`config.mk`:
```
export PLATFORM = ihp-sg13g2
export DESIGN_NAME = bus_fabric
export DESIGN_NICKNAME = d
export VERILOG_FILES = /design/src/rtl/bus_fabric.sv
export SDC_FILE = /design/constraint.sdc
export NUM_CORES = 1
export LEC_CHECK = 0
export BUFFER_PORTS_ARGS = -buffer_cell sg13g2_buf_2
export CORE_AREA = 22 22 236 196
export DETAILED_ROUTE_END_ITERATION = 6
export DIE_AREA = 0 0 258 218
export GPL_ROUTABILITY_DRIVEN = 0
export GPL_TIMING_DRIVEN = 0
export PLACE_DENSITY = 0.71
export SLEW_MARGIN = 20
export SYNTH_ARGS = -nofsm -noshare
export SYNTH_HDL_FRONTEND = slang
export SYNTH_SLANG_ARGS = --single-unit
```
`constraint.sdc`:
```
create_clock -name clk_i -period 2.35 [get_ports clk_i]
set_input_delay 0.3525 -clock clk_i [delete_from_list [all_inputs] [get_ports clk_i]]
set_output_delay 0.3525 -clock clk_i [all_outputs]
set_load 0.01 [all_outputs]
```
`src/rtl/bus_fabric.sv`:
```
// bus_fabric: CPU + NUM_DSP DSP masters onto DATA_MEM, CPU register windows via AXI-Lite bridge.
// Ports: clk_i/reset_i; cpu_mem_* CPU slave side (ack/err/rdata); dm_* DATA_MEM master side;
// dsp_mem_* packed DSP slave sides; m_axi_* shared AXI-Lite address/data with one-hot per-window handshakes.
module bus_fabric #(
  parameter int DATA_WIDTH = 32,
  parameter int ADDR_WIDTH = 32,
  parameter int MEM_ADDR_WIDTH = 8,
  parameter logic [ADDR_WIDTH-1:0] DATA_MEM_BASE_ADDR = 32'h0000_0000,
  parameter int NUM_DSP = 2,
  parameter int NUM_PERIPH = 2,
  parameter int PERIPH_REG_ADDR_WIDTH = 5,
  parameter logic [ADDR_WIDTH-1:0] PERIPH_BASE_ADDR = 32'h8000_0000,
  parameter logic [ADDR_WIDTH-1:0] PERIPH_STRIDE = 32'h100,
  parameter int TIMEOUT_CYCLES = 64
) (
  input  logic                              clk_i,
  input  logic                              reset_i,
  input  logic [ADDR_WIDTH-1:0]             cpu_mem_addr_i,
  input  logic [DATA_WIDTH-1:0]             cpu_mem_wdata_i,
  input  logic                              cpu_mem_we_i,
  input  logic                              cpu_mem_re_i,
  output logic [DATA_WIDTH-1:0]             cpu_mem_rdata_o,
  output logic                              cpu_mem_ack_o,
  output logic                              cpu_mem_err_o,
  output logic [MEM_ADDR_WIDTH-1:0]         dm_addr_o,
  output logic [DATA_WIDTH-1:0]             dm_wdata_o,
  output logic                              dm_we_o,
  input  logic [DATA_WIDTH-1:0]             dm_rdata_i,
  input  logic [NUM_DSP*ADDR_WIDTH-1:0]     dsp_mem_addr_i,
  input  logic [NUM_DSP*DATA_WIDTH-1:0]     dsp_mem_wdata_i,
  input  logic [NUM_DSP-1:0]                dsp_mem_req_i,
  input  logic [NUM_DSP-1:0]                dsp_mem_we_i,
  output logic [NUM_DSP*DATA_WIDTH-1:0]     dsp_mem_rdata_o,
  output logic [NUM_DSP-1:0]                dsp_mem_ack_o,
  output logic [PERIPH_REG_ADDR_WIDTH-1:0]  m_axi_awaddr_o,
  output logic [PERIPH_REG_ADDR_WIDTH-1:0]  m_axi_araddr_o,
  output logic [DATA_WIDTH-1:0]             m_axi_wdata_o,
  output logic [DATA_WIDTH/8-1:0]           m_axi_wstrb_o,
  output logic [NUM_PERIPH-1:0]             m_axi_awvalid_o,
  output logic [NUM_PERIPH-1:0]             m_axi_wvalid_o,
  output logic [NUM_PERIPH-1:0]             m_axi_bready_o,
  output logic [NUM_PERIPH-1:0]             m_axi_arvalid_o,
  output logic [NUM_PERIPH-1:0]             m_axi_rready_o,
  input  logic [NUM_PERIPH-1:0]             m_axi_awready_i,
  input  logic [NUM_PERIPH-1:0]             m_axi_wready_i,
  input  logic [NUM_PERIPH-1:0]             m_axi_bvalid_i,
  input  logic [NUM_PERIPH-1:0]             m_axi_arready_i,
  input  logic [NUM_PERIPH-1:0]             m_axi_rvalid_i,
  input  logic [2*NUM_PERIPH-1:0]           m_axi_bresp_i,
  input  logic [2*NUM_PERIPH-1:0]           m_axi_rresp_i,
  input  logic [NUM_PERIPH*DATA_WIDTH-1:0]  m_axi_rdata_i
);
  localparam int RW = NUM_DSP > 1 ? $clog2(NUM_DSP) : 1;
  localparam int PW = NUM_PERIPH > 1 ? $clog2(NUM_PERIPH) : 1;
  localparam int CW = $clog2(TIMEOUT_CYCLES) + 1;
  localparam logic [ADDR_WIDTH-1:0] ONE = {{(ADDR_WIDTH-1){1'b0}}, 1'b1};
  localparam logic [ADDR_WIDTH-1:0] DM_SIZE = ONE << (MEM_ADDR_WIDTH + 2);
  localparam logic [ADDR_WIDTH-1:0] WIN_SIZE = ONE << PERIPH_REG_ADDR_WIDTH;
  typedef enum logic [2:0] {IDLE, WADDR, WRESP, RADDR, RDATA, DONE} state_t;
  function automatic logic dm_hit(input logic [ADDR_WIDTH-1:0] a);
    return a - DATA_MEM_BASE_ADDR < DM_SIZE;
  endfunction
  state_t state;
  logic [RW-1:0] rr_ptr, g_idx;
  logic [PW-1:0] p_idx, k_q;
  logic [CW-1:0] cnt;
  logic [NUM_DSP-1:0] dsp_hit;
  logic [NUM_PERIPH-1:0] p_oh, k_oh;
  logic [DATA_WIDTH-1:0] rd_q;
  logic [PERIPH_REG_ADDR_WIDTH-1:0] addr_q;
  logic err_q, g_any, p_hit, cpu_act, cpu_dm, cpu_p, cpu_unm, idle, busy;
  assign idle = state == IDLE;
  assign busy = state inside {WADDR, WRESP, RADDR, RDATA};
  assign cpu_act = cpu_mem_we_i | cpu_mem_re_i;
  assign cpu_dm = idle & cpu_act & dm_hit(cpu_mem_addr_i);
  assign cpu_p = idle & cpu_act & !dm_hit(cpu_mem_addr_i) & p_hit;
  assign cpu_unm = idle & cpu_act & !dm_hit(cpu_mem_addr_i) & !p_hit;
  assign p_oh = NUM_PERIPH'(1) << p_idx;
  assign k_oh = NUM_PERIPH'(1) << k_q;
  assign m_axi_awaddr_o = addr_q;
  assign m_axi_araddr_o = addr_q;
  always_comb begin
    p_hit = 1'b0;
    p_idx = '0;
    for (int k = NUM_PERIPH - 1; k >= 0; k--)
      if (cpu_mem_addr_i - PERIPH_BASE_ADDR - ADDR_WIDTH'(k) * PERIPH_STRIDE < WIN_SIZE) begin
        p_hit = 1'b1;
        p_idx = PW'(k);
      end
    for (int j = 0; j < NUM_DSP; j++)
      dsp_hit[j] = dsp_mem_req_i[j] & dm_hit(dsp_mem_addr_i[j*ADDR_WIDTH +: ADDR_WIDTH]);
    // scanning downward leaves the first requester at or after rr_ptr
    g_any = 1'b0;
    g_idx = '0;
    for (int j = NUM_DSP - 1; j >= 0; j--)
      if (dsp_hit[(int'(rr_ptr) + j) % NUM_DSP]) begin
        g_any = 1'b1;
        g_idx = RW'((int'(rr_ptr) + j) % NUM_DSP);
      end
  end
  always_comb begin
    dm_addr_o = '0;
    dm_wdata_o = '0;
    dm_we_o = 1'b0;
    dsp_mem_rdata_o = '0;
    dsp_mem_ack_o = dsp_mem_req_i & ~dsp_hit;
    if (cpu_dm) begin
      dm_addr_o = cpu_mem_addr_i[MEM_ADDR_WIDTH+1:2];
      dm_wdata_o = cpu_mem_wdata_i;
      dm_we_o = cpu_mem_we_i;
    end else if (g_any) begin
      dm_addr_o = dsp_mem_addr_i[int'(g_idx)*ADDR_WIDTH+2 +: MEM_ADDR_WIDTH];
      dm_wdata_o = dsp_mem_wdata_i[int'(g_idx)*DATA_WIDTH +: DATA_WIDTH];
      dm_we_o = dsp_mem_we_i[g_idx];
      dsp_mem_ack_o[g_idx] = 1'b1;
      dsp_mem_rdata_o[int'(g_idx)*DATA_WIDTH +: DATA_WIDTH] = dsp_mem_we_i[g_idx] ? '0 : dm_rdata_i;
    end
    cpu_mem_ack_o = cpu_dm | cpu_unm | (state == DONE);
    cpu_mem_err_o = cpu_unm | ((state == DONE) & err_q);
    cpu_mem_rdata_o = state == DONE ? rd_q : (cpu_dm & !cpu_mem_we_i) ? dm_rdata_i : '0;
  end
  always_ff @(posedge clk_i) begin
    if (reset_i) begin
      state <= IDLE;
      rr_ptr <= '0;
      cnt <= '0;
      k_q <= '0;
      addr_q <= '0;
      rd_q <= '0;
      err_q <= 1'b0;
      m_axi_wdata_o <= '0;
      m_axi_wstrb_o <= '0;
      m_axi_awvalid_o <= '0;
      m_axi_wvalid_o <= '0;
      m_axi_bready_o <= '0;
      m_axi_arvalid_o <= '0;
      m_axi_rready_o <= '0;
    end else begin
      if (!cpu_dm && g_any) rr_ptr <= RW'((int'(g_idx) + 1) % NUM_DSP);
      cnt <= busy ? cnt + 1'b1 : '0;
      if (busy && cnt == CW'(TIMEOUT_CYCLES - 1)) begin
        state <= DONE;
        err_q <= 1'b1;
        rd_q <= '0;
        m_axi_awvalid_o <= '0;
        m_axi_wvalid_o <= '0;
        m_axi_bready_o <= '0;
        m_axi_arvalid_o <= '0;
        m_axi_rready_o <= '0;
      end else begin
        case (state)
          IDLE: if (cpu_p) begin
            k_q <= p_idx;
            addr_q <= cpu_mem_addr_i[PERIPH_REG_ADDR_WIDTH-1:0];
            m_axi_wdata_o <= cpu_mem_wdata_i;
            m_axi_wstrb_o <= '1;
            err_q <= 1'b0;
            rd_q <= '0;
            if (cpu_mem_we_i) begin
              m_axi_awvalid_o <= p_oh;
              m_axi_wvalid_o <= p_oh;
              state <= WADDR;
            end else begin
              m_axi_arvalid_o <= p_oh;
              state <= RADDR;
            end
          end
          WADDR: begin
            if (m_axi_awready_i[k_q]) m_axi_awvalid_o <= '0;
            if (m_axi_wready_i[k_q]) m_axi_wvalid_o <= '0;
            if ((!m_axi_awvalid_o[k_q] || m_axi_awready_i[k_q]) && (!m_axi_wvalid_o[k_q] || m_axi_wready_i[k_q])) begin
              m_axi_bready_o <= k_oh;
              state <= WRESP;
            end
          end
          WRESP: if (m_axi_bvalid_i[k_q]) begin
            m_axi_bready_o <= '0;
            err_q <= |m_axi_bresp_i[2*int'(k_q) +: 2];
            state <= DONE;
          end
          RADDR: if (m_axi_arready_i[k_q]) begin
            m_axi_arvalid_o <= '0;
            m_axi_rready_o <= k_oh;
            state <= RDATA;
          end
          RDATA: if (m_axi_rvalid_i[k_q]) begin
            m_axi_rready_o <= '0;
            rd_q <= m_axi_rdata_i[int'(k_q)*DATA_WIDTH +: DATA_WIDTH];
            err_q <= |m_axi_rresp_i[2*int'(k_q) +: 2];
            state <= DONE;
          end
          default: state <= IDLE;
        endcase
      end
    end
  end
endmodule

```
`ihp-sg13g2_excerpts/config.mk`:
```
# Excerpt of ihp-sg13g2/config.mk
# The design's config.mk overrides what is set with ?=.
export DONT_USE_CELLS += \
sg13g2_lgcp_1 \
sg13g2_sighold \
sg13g2_slgcp_1 \
sg13g2_dfrbp_2
export IO_PLACER_V ?= Metal2
export IO_PLACER_H ?= Metal3
export MIN_ROUTING_LAYER    ?= Metal2
export MAX_ROUTING_LAYER    ?= Metal5
```
`ihp-sg13g2_excerpts/tech.lef`:
```
# Excerpt of ihp-sg13g2/lef/sg13g2_tech.lef
LAYER Metal2
  TYPE ROUTING ;
  DIRECTION VERTICAL ;
  PITCH 0.48 ;
  WIDTH 0.20 ;
END Metal2
LAYER Metal3
  TYPE ROUTING ;
  DIRECTION HORIZONTAL ;
  PITCH 0.42 ;
  WIDTH 0.20 ;
END Metal3
LAYER Metal4
  TYPE ROUTING ;
  DIRECTION VERTICAL ;
  PITCH 0.48 ;
  WIDTH 0.20 ;
END Metal4
LAYER Metal5
  TYPE ROUTING ;
  DIRECTION HORIZONTAL ;
  PITCH 0.42 ;
  WIDTH 0.20 ;
END Metal5
# Excerpt of ihp-sg13g2/lef/sg13g2_stdcell.lef
SITE CoreSite
  CLASS CORE ;
  SIZE 0.48 BY 3.78 ;
END CoreSite
```
`ihp-sg13g2_excerpts/setRC.tcl`:
```
# Excerpt of ihp-sg13g2/setRC.tcl
# Resistance in kohm and capacitance in pF, per um of wire. Final timing uses extracted values instead.
set_layer_rc -layer Metal2 -resistance 2.53519E-03 -capacitance 1.69121E-04
set_layer_rc -layer Metal3 -resistance 1.54329E-03 -capacitance 1.82832E-04
set_layer_rc -layer Metal4 -resistance 6.31424E-04 -capacitance 1.66454E-04
set_layer_rc -layer Metal5 -resistance 6.84051E-04 -capacitance 8.57431E-05
set_wire_rc -signal -resistance 2.07259E-03 -capacitance 1.73072E-04
set_wire_rc -clock -resistance 2.48603E-03 -capacitance 1.44812E-04
```
`ihp-sg13g2_excerpts/cells.lib`:
```
/* Parts of the Liberty data used for synthesis and timing (excerpt, values as in the source).
   Cells: for some kinds of gate, the type with the most total area after synthesis of the first
   run. It also covers part of the worst setup path after synthesis of the first run. Some of that
   path's arcs have their delay table, in full. Of an arc's conditions, only those that set its
   delay on the path are kept. Further tables are examples, with their first few index points only.
   Other cells, attributes and tables are omitted. */
/* ihp-sg13g2/lib/sg13g2_stdcell_typ_1p20V_25C.lib */
library (sg13g2_stdcell_typ_1p20V_25C) {
  delay_model : table_lookup;
  capacitive_load_unit (1,pf);
  leakage_power_unit : "1pW";
  time_unit : "1ns";
  voltage_unit : "1V";
  input_threshold_pct_fall : 50;
  input_threshold_pct_rise : 50;
  nom_temperature : 25;
  nom_voltage : 1.2;
  output_threshold_pct_fall : 50;
  output_threshold_pct_rise : 50;
  slew_lower_threshold_pct_fall : 20;
  slew_lower_threshold_pct_rise : 20;
  slew_upper_threshold_pct_fall : 80;
  slew_upper_threshold_pct_rise : 80;
  operating_conditions (sg13g2_stdcell_typ_1p20V_25C) {
    process : 1;
    temperature : 25;
    voltage : 1.2;
  }
  power_lut_template (POWER_7x7ds1) {
    variable_1 : input_transition_time;
    variable_2 : total_output_net_capacitance;
  }
  lu_table_template (TIMING_DELAY_7x7ds1) {
    variable_1 : input_net_transition;
    variable_2 : total_output_net_capacitance;
  }
  power_lut_template (passive_POWER_7x1ds1) {
    variable_1 : input_transition_time;
  }
  cell (sg13g2_and2_1) {
    area : 9.072;
    cell_leakage_power : 137.61;
    pin (X) {
      direction : "output";
      function : "(A*B)";
      max_capacitance : 0.3;
    }
    pin (A) {
      direction : "input";
      capacitance : 0.00254256;
    }
    pin (B) {
      direction : "input";
      capacitance : 0.00253612;
    }
  }
  cell (sg13g2_dfrbpq_1) {
    area : 48.9888;
    cell_leakage_power : 510.516;
    pin (Q) {
      direction : "output";
      function : "IQ";
      max_capacitance : 0.3;
    }
    pin (CLK) {
      direction : "input";
      capacitance : 0.00276968;
      internal_power () {
        rise_power (passive_POWER_7x1ds1) {
          index_1 ("0.0186, 0.0966, 0.174");
          values ( \
            "0.0110468, 0.0106605, 0.0106869" \
          );
        }
      }
    }
    pin (D) {
      direction : "input";
      capacitance : 0.00141962;
    }
    pin (RESET_B) {
      direction : "input";
      capacitance : 0.00508666;
    }
    ff (IQ,IQN) {
      clear : "RESET_B'";
      clocked_on : "CLK";
      next_state : "D";
    }
  }
  cell (sg13g2_mux2_1) {
    area : 18.144;
    cell_leakage_power : 246.339;
    pin (X) {
      direction : "output";
      function : "(!S*A0)+(S*A1)";
      max_capacitance : 0.3;
      timing () {
        related_pin : "S";
        timing_sense : negative_unate;
        timing_type : combinational;
        when : "(A0 * !A1)";
        cell_fall (TIMING_DELAY_7x7ds1) {
          index_1 ("0.0186, 0.0966, 0.174, 0.3294, 0.6408, 1.263, 2.5074");
          index_2 ("0.001, 0.0234, 0.039, 0.0648, 0.108, 0.18, 0.3");
          values ( \
            "0.138607, 0.204684, 0.240811, 0.299048, 0.395457, 0.555442, 0.821987", \
            "0.171992, 0.237997, 0.274246, 0.332492, 0.428918, 0.58914, 0.855724", \
            "0.193266, 0.259153, 0.295551, 0.353757, 0.450214, 0.610351, 0.876965", \
            "0.223782, 0.289763, 0.326061, 0.384371, 0.480781, 0.640974, 0.90745", \
            "0.268417, 0.334422, 0.370815, 0.429111, 0.525507, 0.685743, 0.952196", \
            "0.330238, 0.396961, 0.433315, 0.491585, 0.588106, 0.748273, 1.01484", \
            "0.412935, 0.481315, 0.517845, 0.576458, 0.672935, 0.833431, 1.0999" \
          );
        }
      }
      internal_power () {
        related_pin : "S";
        rise_power (POWER_7x7ds1) {
          index_1 ("0.0186, 0.0966, 0.174");
          index_2 ("0.001, 0.0234, 0.039");
          values ( \
            "0.00907677, 0.00945737, 0.00948487", \
            "0.00898543, 0.00934673, 0.00940513", \
            "0.00895423, 0.00924473, 0.00930633" \
          );
        }
      }
    }
    pin (A0) {
      direction : "input";
      capacitance : 0.00278055;
    }
    pin (A1) {
      direction : "input";
      capacitance : 0.00288461;
    }
    pin (S) {
      direction : "input";
      capacitance : 0.00505031;
    }
  }
  cell (sg13g2_nand2_1) {
    area : 7.2576;
    cell_leakage_power : 81.2456;
    pin (Y) {
      direction : "output";
      function : "!(A*B)";
      max_capacitance : 0.3;
    }
    pin (A) {
      direction : "input";
      capacitance : 0.00288593;
    }
    pin (B) {
      direction : "input";
      capacitance : 0.00297812;
    }
  }
  cell (sg13g2_nand4_1) {
    area : 10.8864;
    pin (Y) {
      direction : "output";
      function : "!(A*B*C*D)";
      max_capacitance : 0.3;
      timing () {
        related_pin : "D";
        timing_sense : negative_unate;
        timing_type : combinational;
        cell_fall (TIMING_DELAY_7x7ds1) {
          index_1 ("0.0186, 0.0966, 0.174, 0.3294, 0.6408, 1.263, 2.5074");
          index_2 ("0.001, 0.0234, 0.039, 0.0648, 0.108, 0.18, 0.3");
          values ( \
            "0.0829563, 0.26089, 0.383439, 0.585524, 0.924268, 1.4886, 2.429", \
            "0.108794, 0.289985, 0.412895, 0.615797, 0.954387, 1.51909, 2.45905", \
            "0.1265, 0.313436, 0.436884, 0.639755, 0.978807, 1.54337, 2.48389", \
            "0.15249, 0.354015, 0.480567, 0.684932, 1.02435, 1.58912, 2.53059", \
            "0.187634, 0.422377, 0.557601, 0.77073, 1.11463, 1.68012, 2.62139", \
            "0.228723, 0.531543, 0.685669, 0.918641, 1.28188, 1.86062, 2.80524", \
            "0.284925, 0.693449, 0.885356, 1.15815, 1.56272, 2.18255, 3.1595" \
          );
        }
      }
    }
    pin (A) {
      direction : "input";
      capacitance : 0.00287103;
    }
    pin (B) {
      direction : "input";
      capacitance : 0.00301034;
    }
    pin (C) {
      direction : "input";
      capacitance : 0.00302907;
    }
    pin (D) {
      direction : "input";
      capacitance : 0.00299934;
    }
  }
  cell (sg13g2_nor4_2) {
    area : 21.7728;
    pin (Y) {
      direction : "output";
      function : "!(A+B+C+D)";
      max_capacitance : 0.6;
      timing () {
        related_pin : "A";
        timing_sense : negative_unate;
        timing_type : combinational;
        cell_rise (TIMING_DELAY_7x7ds1) {
          index_1 ("0.0186, 0.0966, 0.174, 0.3294, 0.6408, 1.263, 2.5074");
          index_2 ("0.001, 0.0468, 0.078, 0.1296, 0.216, 0.36, 0.6");
          values ( \
            "0.111204, 0.386114, 0.570494, 0.875226, 1.38517, 2.23498, 3.65122", \
            "0.13666, 0.41212, 0.597162, 0.9026, 1.41326, 2.26325, 3.67965", \
            "0.153314, 0.431654, 0.616906, 0.92241, 1.43355, 2.28362, 3.69974", \
            "0.175937, 0.465974, 0.651832, 0.95763, 1.47227, 2.31937, 3.73643", \
            "0.202236, 0.523651, 0.715443, 1.02435, 1.53574, 2.3867, 3.80406", \
            "0.226634, 0.61119, 0.819002, 1.14323, 1.66535, 2.51877, 3.93516", \
            "0.251214, 0.738489, 0.981652, 1.3404, 1.89618, 2.77534, 4.20275" \
          );
        }
      }
    }
    pin (A) {
      direction : "input";
      capacitance : 0.00575888;
    }
    pin (B) {
      direction : "input";
      capacitance : 0.00571716;
    }
    pin (C) {
      direction : "input";
      capacitance : 0.00567206;
    }
    pin (D) {
      direction : "input";
      capacitance : 0.00553397;
    }
  }
}
```
After elaboration in Yosys (flattened, before gate mapping)
Cells that the tools add are included.
{ "word_totals": {"output_inout_bits": 197, "regBits": 93, "wordCells": 190, "in_bits": 314} }
{ "op_classes": {"n_eq_ne": 20, "shifts": 9, "n_bitwise": 20, "reduce_logical": 34, "magnitude_cmp": 10, "muxes": 75, "add_sub_neg": 7} }
{ "op_table": {"columns": ["cell", "count"], "rows": [
  ["32-bit 2-to-1 mux", 7],
  ["64-bit 2-to-1 mux", 2],
  ["64-bit by 7-bit indexed part select with 32-bit output", 2],
  ["32-bit by 11-bit < comparator with 1-bit output (second input constant)", 3],
  ["64-bit AND", 1],
  ["32-bit by 6-bit < comparator with 1-bit output (second input constant)", 2],
  ["32-bit one-hot mux with 2 select lines", 1],
  ["32-bit by 33-bit variable shift with 64-bit output (first input constant)", 1],
  ["32-bit by 33-bit indexed part select with 64-bit output", 1],
  ["64-bit by 8-bit indexed part select with 8-bit output", 1],
  ["1-bit 2-to-1 mux", 35],
  ["6-bit negator with 33-bit output", 1],
  ["32-bit subtractor (second input constant)", 1],
  ["32-bit by 9-bit subtractor with 32-bit output (second input constant)", 1],
  ["2-bit 2-to-1 mux", 14],
  ["2-bit one-hot mux with 2 select lines", 5],
  ["3-bit 2-to-1 mux", 6],
  ["8-bit 2-to-1 mux", 2],
  ["4-bit AND reduction", 4],
  ["3-bit one-hot mux with 5 select lines", 1],
  ["2-bit by 1-bit inequality test with 1-bit output (second input constant)", 6],
  ["3-bit by 1-bit inequality test with 1-bit output (second input constant)", 4],
  ["3-bit AND reduction", 4],
  ["5-bit AND reduction", 2],
  ["other kinds (30)", 68]
]} }

Longest topological paths before layout
Gate-level depths: netlist of the first run.
{ "depth": {"depth_word": 14, "mapped_depth": 10, "depth_no_buf": 6} }

Least setup slack after synthesis of the first run
No wires, ideal clock.
{ "synth_timing": {"path_type": "input port to output port", "start": "input dsp_mem_addr_i[50]", "end": "output dm_wdata_o[0]", "path_buffers": 2, "path_stages": 8, "arrival_time_ns": 1.416, "t_required_ns": 1.997, "slack_ns": 0.582, "path_cell_list": "nor4_2 > and4_1 > nand4_1 > a21oi_2 > buf_8 > buf_8 > mux2_1 > a21o_1"} }
{ "synth_via": {"elab_chain_cells": 10, "word_cells_on_any_way": 14, "classes_between": "order compare: 1; shift: 1; mux: 11; bitwise: 1"} }
{ "synth_lines": {"columns": ["item", "line_no", "rtl"], "rows": [
  ["from (decl)", "29", "input logic [NUM_DSP*ADDR_WIDTH-1:0] dsp_mem_addr_i,"],
  ["32-bit by 11-bit < comparator with 1-bit output *", "61", "return a - DATA_MEM_BASE_ADDR < DM_SIZE;"],
  ["1-bit AND *", "91", "dsp_hit[j] = dsp_mem_req_i[j] & dm_hit(dsp_mem_addr_i[j*ADDR_WIDTH +: ADDR_WIDTH]);"],
  ["1-bit 2-to-1 mux (implied by the code) (3 in a row)", "96", "if (dsp_hit[(int'(rr_ptr) + j) % NUM_DSP]) begin"],
  ["1-bit 2-to-1 mux (2 in a row)", "96", null],
  ["64-bit by 7-bit indexed part select with 32-bit output", "113", "dm_wdata_o = dsp_mem_wdata_i[int'(g_idx)*DATA_WIDTH +: DATA_WIDTH];"],
  ["32-bit 2-to-1 mux *", "111", "end else if (g_any) begin"],
  ["32-bit 2-to-1 mux *", "107", "if (cpu_dm) begin"],
  ["to (decl)", "26", "output logic [DATA_WIDTH-1:0] dm_wdata_o,"]
]} }
Mark *: on every way between the ends. The rest lies on a longest branch, timed or not. The select of a mux whose other input is x is not followed.

Worst setup path after layout of the first run
{ "layout_timing": {"start": "input dsp_mem_addr_i[50]", "end": "output dm_wdata_o[8]"} }
Same word-level chain as after synthesis.

Cells and area after synthesis of the first run, for the excerpt's cell types
{ "synth_cell_usage": {"columns": ["cell_type", "count", "area_um2"], "rows": [
  ["dfrbpq_1", 93, 4556.0],
  ["mux2_1", 80, 1451.5],
  ["and2_1", 114, 1034.2],
  ["nand2_1", 125, 907.2],
  ["nor4_2", 10, 217.7],
  ["nand4_1", 4, 43.5],
  ["other types (28)", 426, 4376.9],
  ["all cells", 852, 12587.0]
]} }

Slew, load and delay along the worst setup path after synthesis of the first run
No wires, ideal clock.
{ "synth_path_start": {"path_type": "input port to output port", "input_arrival_ns": 0.3525} }
{ "synth_arcs": {"columns": ["cell_type", "arc", "edge_in_out", "in_slew_ns", "load_cap_pF", "cell_delay_ns"], "rows": [
  ["nor4_2", "A -> Y", "fall -> rise", 0.0000, 0.0026, 0.1144],
  ["and4_1", "D -> X", "rise -> rise", 0.0840, 0.0062, 0.1825],
  ["nand4_1", "D -> Y", "rise -> fall", 0.0516, 0.0114, 0.1770],
  ["a21oi_2", "B1 -> Y", "fall -> rise", 0.1707, 0.0087, 0.1082],
  ["buf_8", "A -> X", "rise -> rise", 0.0854, 0.0527, 0.1088],
  ["buf_8", "A -> X", "rise -> rise", 0.0419, 0.0510, 0.0868],
  ["mux2_1", "S -> X", "rise -> fall", 0.0394, 0.0028, 0.1527],
  ["a21o_1", "A2 -> X", "fall -> fall", 0.0341, 0.0100, 0.1327]
]} }
{ "synth_capture": {"arrival_time_ns": 1.4157, "t_required_ns": 1.9975, "slack_ns": 0.5818} }

==> metrics.md, run 1 <==
| Metric | Value |
|---|---|
| Final hold violation count | `0` |
| Skew-Pair Late Insertion Delay | `~0.31 ns` |
| Largest net degree at the start of global routing | `17` |
| All-Layer GR Usage | `a little over a tenth` |
| Initial Util | `34.6%` |
| Reg-to-reg startpoint | `k_q` |
| Core Area | `0.0363 mm^2` |
| Worst hold stages | `3` |
| PwrDens | `roughly 240 mW/mm^2` |
| Vias in the first global route | `around 8600` |
| Tcrit/Tclk final | `approximately 96%` |
| Gr ovfl total | `0` |
| IO Pins | `a little over 500` |
| Clk pwr share | `34.0%` |
| GRT Metal4 Usage | `0.293%` |
| DP Wirelength | `~42000 um` |
| CP max FO | `8` |
| CP startpoint kind | `input port` |
| Pins over their fanout limit | `1` |
| GRT Max-Usage Layer | `Metal2` |
| Routed Antenna Nets | `0` |
| Routed vias | `just over 8000` |
| Worst setup margin | `0.0895 ns` |
| N_taps | `0` |
| TritonRoute pass-1 iters | `6` |
| Hold Path Origin | `cpu_mem_addr_i[0]` |
| Final setup fails | `0` |
| Crit Path Class | `in2out` |
| Critical Path Sink Type | `output port` |
| Top cells by area, synth | `dfrbpq_1 36%, mux2_1 12%, and2_1 8.2%` |
| Minimum clock period | `approximately 2.3 ns` |
| Switching portion of total power | `between 20% and 30%` |
| Arr. time, crit path | `1.91 ns` |
| Cell Int Power | `3590 uW` |
| CTS tree | `built` |
| Avg WL per Cell | `31.3 um` |
| DRT iter0 DRCs | `roughly 360` |
| Main synth FF type | `dfrbpq_1` |
| Pre-CTS setup slack | `-0.218 ns` |
| CTS Hold Buffers Added | `0` |
| Synth unique cells | `34` |
| Register area share after synthesis | `a little over a third` |
| Worst reg2reg setup slack | `0.44 ns` |
| Status | `finished, violations left` |
| Num Clock Sinks | `93` |
| H-tree levels | `4` |
| Global-route wire length before repair | `roughly 67000 um` |
| Maximum clock path buffer count | `2` |
| Grt Metal3 use | `19.1%` |
| Hold Slack | `0.227 ns` |
| Max Fclk | `approximately 440 MHz` |
| Reg-to-reg critical path endpoint | `rd_q[29]` |
| Die Span Y | `approximately 220 um` |
| Num CTS Buffers | `17` |
| Register-to-Register Path Depth | `10` |
| Syn-to-layout area delta | `52.1%` |
| Worst Max-Slew Pin Slew | `a little over 0.4 ns` |
| Fillers | `~2200` |
| Synth Warn # | `1` |
| Relative slew margins | `a little over four fifths` |
| Skew final | `roughly 0.014 ns` |
| Root Buffer | `buf_8` |
| FF+latch count, synth | `93` |
| Antenna violations before repair | `0` |
| Sequential power share | `about half` |
| PortBufs | `roughly 500` |
| Fraction of layout cells with a size suffix above 1 | `between 30% and 40%` |
| Sw Pwr | `911 uW` |
| Share of the synthesized area in the top cell type | `36.2%` |
| # DRC | `0` |
| Class of the tightest hold or removal check | `in2reg` |
| Synth area leader | `dfrbpq_1` |
| Combinational share of power | `roughly 17%` |
| Max Transition Viols Final | `0` |
| Die area | `0.0562 mm^2` |
| Design area | `about 0.019 mm^2` |
| CP required | `roughly 2.0 ns` |
| DR vias/cell | `5.29` |
| DRT Wirelength | `roughly 48000 um` |
| Failing checks | `fanout limit` |
| Synth Area per Inst | `between 10 and 15 um^2` |
| Maximum vdd drop | `about 0.0072 V` |
| Nets | `1845` |
| Dpl cells | `around 1500` |
| Pleak | `between 1 and 1.5 uW` |
| Non-Filler Instances | `around 1500` |
| Dpl cell area | `0.0183 mm^2` |
| Setup TNS | `0 ns` |
| Die Width | `between 200 and 300 um` |
| Gate Count Post-Synth | `between 800 and 900` |
| Row count | `45` |
| Max Cap Viol | `0` |
| Antenna diode count | `0` |
| Hold Path Sink | `m_axi_araddr_o[0]` |
| Synthesized area | `0.0126 mm^2` |
| Clock transition at the registers of the reported paths | `approximately 0.03 ns` |
| Grt Metal2 use | `24.6%` |
==> synth_stat cells (7+ instances only) <==
cell,count
buf_8,16
buf_1,31
nor3_1,8
buf_2,22
nand3_1,38
nor4_1,9
nand2b_1,10
a21oi_1,94
and2_1,114
dfrbpq_1,93
a21o_1,45
nor2b_1,7
nor4_2,10
nor2_1,19
inv_1,43
nand2_1,125
mux2_1,80
o21ai_1,9
a22oi_1,34
buf_4,9
==> cells by family after synthesis <==
| kind of cell | count (synthesis) | share of synthesized area [%] |
|---|---|---|
| AO/OA/AOI/OAI | 185 | 15.2 |
| other | 1 | 0.0577 |
| multiplexers | 80 | 11.5 |
| buffers and inverters | 124 | 10.3 |
| XOR/XNOR | 7 | 0.807 |
| AND/OR/NAND/NOR | 362 | 25.8 |
| flip-flops | 93 | 36.2 |
==> worst max path at each step <==
stage                            start             endpoint  slack [ns]  cells past startpoint
global placement    dsp_mem_addr_i[30]   dsp_mem_rdata_o[6]       -0.01                      8
global route        dsp_mem_addr_i[30]        dm_wdata_o[8]      -0.009                     12
detailed placement        cpu_mem_we_i   dsp_mem_rdata_o[6]       -0.22                     10
finish              dsp_mem_addr_i[50]        dm_wdata_o[8]        0.09                     12
floorplan           dsp_mem_addr_i[50]        dm_wdata_o[0]        0.58                      8
CTS                           state[2]  cpu_mem_rdata_o[16]      0.0003                     14
==> layer usage <==
| metal | vias to the layer above | wire, um | part of all wire (%) |
|---|---|---|---|
| Metal5 | - | 28 | 0.058 |
| Metal4 | 2 | 1080 | 2.3 |
| Metal3 | 142 | 23600 | 49 |
| Metal2 | 3748 | 23200 | 48 |
| Metal1 | 4216 | - | - |
==> state kept, by name, indices dropped and copies added (netlist names) <==
register / cells
err_q: 1
cnt: 7
m_axi_wvalid_o: 2
m_axi_arvalid_o: 2
rd_q: 32
rr_ptr: 1
m_axi_wstrb_o: 1
m_axi_wdata_o: 32
m_axi_bready_o: 2
m_axi_araddr_o: 5
m_axi_awvalid_o: 2
state: 3
m_axi_rready_o: 2
k_q: 1
==> cell usage in the layout, fill, tap and decap left out, types with 45 or more instances in the layout <==
cell type  instances
buf_2            541
mux2_1            80
inv_1             46
a21o_1            45
and2_1           114
tiehi             93
nand2_1          125
buf_1             76
dfrbpq_1          93
a21oi_1           94
==> final cells by class <==
type                            count  area [um^2]  share of cell area (%)
Inverter                           43          234                    1.22
Clock inverter                      3         16.3                  0.0853
Sequential cell                    93         4560                    23.8
Timing Repair Buffer              568         5110                    26.7
Clock buffer                       17          749                    3.91
Multi-Input combinational cell    634         6730                    35.1
Buffer                             81         1080                    5.63
Tie cell                           93          675                    3.53
==> metrics by stage <==
step                      total power, uW  utilization, %
final                                4500            52.7
after global routing                 4650            52.7
after CTS                            4520            52.5
after detailed placement             2970            50.3
after global placement               2940            49.1
after floorplan                      2640               -
==> critical path, stage by stage <==
cell,delay [ns]
buf_2,0.06
nor4_2,0.14
and4_1,0.20
nand4_1,0.11
buf_4,0.12
a21oi_2,0.07
buf_8,0.11
buf_8,0.08
buf_1,0.23
mux2_1,0.22
a21o_1,0.12
buf_2,0.09
==> power by group through the flow <==
| stage | logic, uW | clock network, uW | registers, uW |
|---|---|---|---|
| global placement | 718 | 0 | 2220 |
| global route | 835 | 1620 | 2200 |
| floorplan | 416 | 0 | 2220 |
| CTS | 763 | 1560 | 2200 |
| detailed placement | 751 | 0 | 2220 |
| finish | 770 | 1530 | 2200 |
==> what timing repair did <==
| item | 4_1_cts | 5_1_grt |
|---|---|---|
| endpoints found under the setup margin | 128 | 104 |
| gates resized for setup | 9 | 11 |
| pin swaps | 2 | 1 |
| setup buffers | 2 | 3 |
(Power assumes the default switching activity.)
==> inputs of run 2 (changes only) <==
clock period = 2.8 ns   (was 2.35 ns; I/O delays follow)
==> metrics.md, run 2 (synthesized netlist as in run 1, its figures left out) <==
| Metric | Value |
|---|---|
| Status | `finished, violations left` |
| Failing checks | `fanout limit` |
| DR vias/cell | `around 5.3` |
| Maximum clock path buffer count | `2` |
| Antenna diode count | `0` |
| Gr ovfl total | `0` |
| Routed vias | `just over 8000` |
| Core Area | `around 0.036 mm^2` |
| DRT Wirelength | `47900 um` |
| Root Buffer | `buf_8` |
| # DRC | `0` |
| Num Clock Sinks | `between 90 and 100` |
| DP Wirelength | `between 40000 and 50000 um` |
| Largest net degree at the start of global routing | `17` |
| Sequential power share | `a little under 50%` |
| Commonest non-fill, non-tap cell in the layout | `buf_2` |
| Unrepaired setup endpoints after global routing | `false` |
| Vias in the first global route | `8602` |
| Crit Path Class | `in2out` |
| Num CTS Buffers | `17` |
| Cell Int Power | `3010 uW` |
| Worst Max-Slew Pin Slew | `around 0.39 ns` |
| Power, Total | `between 3000 and 4000 uW` |
| Tcrit/Tclk final | `90.6%` |
| Layout Utilization | `52.5%` |
| Class of the tightest hold or removal check | `reg2reg` |
| CP startpoint kind | `input port` |
| Max Cap Viol | `0` |
| DRT iter0 DRCs | `between 300 and 400` |
| Relative slew margins | `about 85%` |
| CP max FO | `8` |
| H-tree levels | `4` |
| Die area | `between 0.05 and 0.06 mm^2` |
| Top Registers | `m_axi_wdata_o (32), rd_q (32), cnt (7)` |
| Metal4 WL | `a little under 900 um` |
| Routed Antenna Nets | `0` |
| Skew-Pair Late Insertion Delay | `between 0.3 and 0.4 ns` |
| Final hold violation count | `0` |
| Fraction of layout cells with a size suffix above 1 | `slightly below 40%` |
| Maximum vdd drop | `~0.0060 V` |
| Sw Pwr | `approximately 770 uW` |
| TritonRoute pass-1 iters | `4` |
| PwrDens | `198 mW/mm^2` |
| Die Span Y | `218 um` |
| Setup TNS | `0 ns` |
| Antenna violations before repair | `0` |
| Pins over their fanout limit | `1` |
| PortBufs | `about 510` |
| Global-route wire length before repair | `~67000 um` |
| Minimum clock period | `between 2 and 3 ns` |
| Skew final | `0.0142 ns` |
| Max Transition Viols Final | `0` |
| WL Metal3 | `approximately 24000 um` |
| Clk pwr share | `between 30% and 40%` |
| Pleak | `~1.2 uW` |
| CTS tree | `built` |
| N_taps | `0` |
| Switching portion of total power | `between 20% and 30%` |
| Clock transition at the registers of the reported paths | `0.03 ns` |
| CTS Hold Buffers Added | `0` |
| Critical Path Sink Type | `output port` |
| Row count | `45` |
| CP required | `2.38 ns` |
| Hold Slack | `0.293 ns` |
| IO Pins | `about 500` |
| All-Layer GR Usage | `a little over a tenth` |
| Max Fclk | `just under 400 MHz` |
| Commonest cells after routing, fill and taps aside | `528 x buf_2, 125 x nand2_1, 114 x and2_1` |
| Combinational share of power | `17.1%` |
| Avg WL per Cell | `31.3 um` |
| Initial Util | `approximately a third` |
| Die Width | `258 um` |
| Arr. time, crit path | `2.12 ns` |
| Final setup fails | `0` |
| Nets | `between 1500 and 2000` |
| Syn-to-layout area delta | `51.4%` |
| DRT Metal2 WL | `~23000 um` |
## run 2: routing by layer
layer | track usage, % | vias to the layer above | part of all wire (%)
Metal1 | - | 4213 | -
Metal4 | 0.293 | 0 | 1.9
Metal5 | 0 | - | 0
Metal3 | 19.1 | 129 | 49
Metal2 | 24.5 | 3710 | 49
## run 2: what timing repair did
action | CTS | global route
setup buffers | 1 | 2
endpoints found under the setup margin | 24 | 32
gates resized for setup | 0 | 1
pin swaps | 1 | 0
## run 2: metrics by stage
step           instance area, um^2  worst slack, ns  cells
2_1_floorplan                13300            0.897    944
3_3_place_gp                 17800            0.302   1449
3_5_place_dp                 18300           0.0972   1507
4_1_cts                      19000           0.0723   1528
5_1_grt                      19100           0.0623   1530
6_report                     19100            0.263   1530
## run 2: cell type report
type / instances / area, um^2
plain buffers: 81 / 1070
tie cells: 93 / 675
multi-input cells: 634 / 6720
clock buffers: 17 / 749
fillers: 2175 / 17300
flip-flops and latches: 93 / 4560
repair buffers: 566 / 5040
inverters: 43 / 234
clock inverters: 3 / 16.3
## run 2: power groups by stage
| stage | clock network, uW | logic (uW) | registers [uW] |
|---|---|---|---|
| final | 1290 | 647 | 1850 |
| after global routing | 1360 | 702 | 1850 |
| after CTS | 1310 | 632 | 1850 |
| after detailed placement | 0 | 631 | 1860 |
| after global placement | 0 | 602 | 1860 |
| after floorplan | 0 | 350 | 1860 |
## run 2: path summary, 6_finish.rpt
| path | slack, ns | end | cells past startpoint | from |
|---|---|---|---|---|
| setup / recovery | 0.26 | dm_addr_o[3] | 11 | dsp_mem_addr_i[50] |
| setup reg to reg | 0.89 | rd_q[29] | 10 | k_q |
| hold reg to reg | 0.29 | rd_q[31] | 2 | rd_q[31] |
| hold / removal | 0.29 | rd_q[31] | 2 | rd_q[31] |
## run 2: critical path, stage by stage
cell	delay, ns
buf_2	0.06
nor4_2	0.14
and4_1	0.20
nand4_1	0.25
a21oi_2	0.13
buf_8	0.12
buf_8	0.08
buf_1	0.26
mux2_1	0.24
a21o_1	0.12
buf_2	0.08
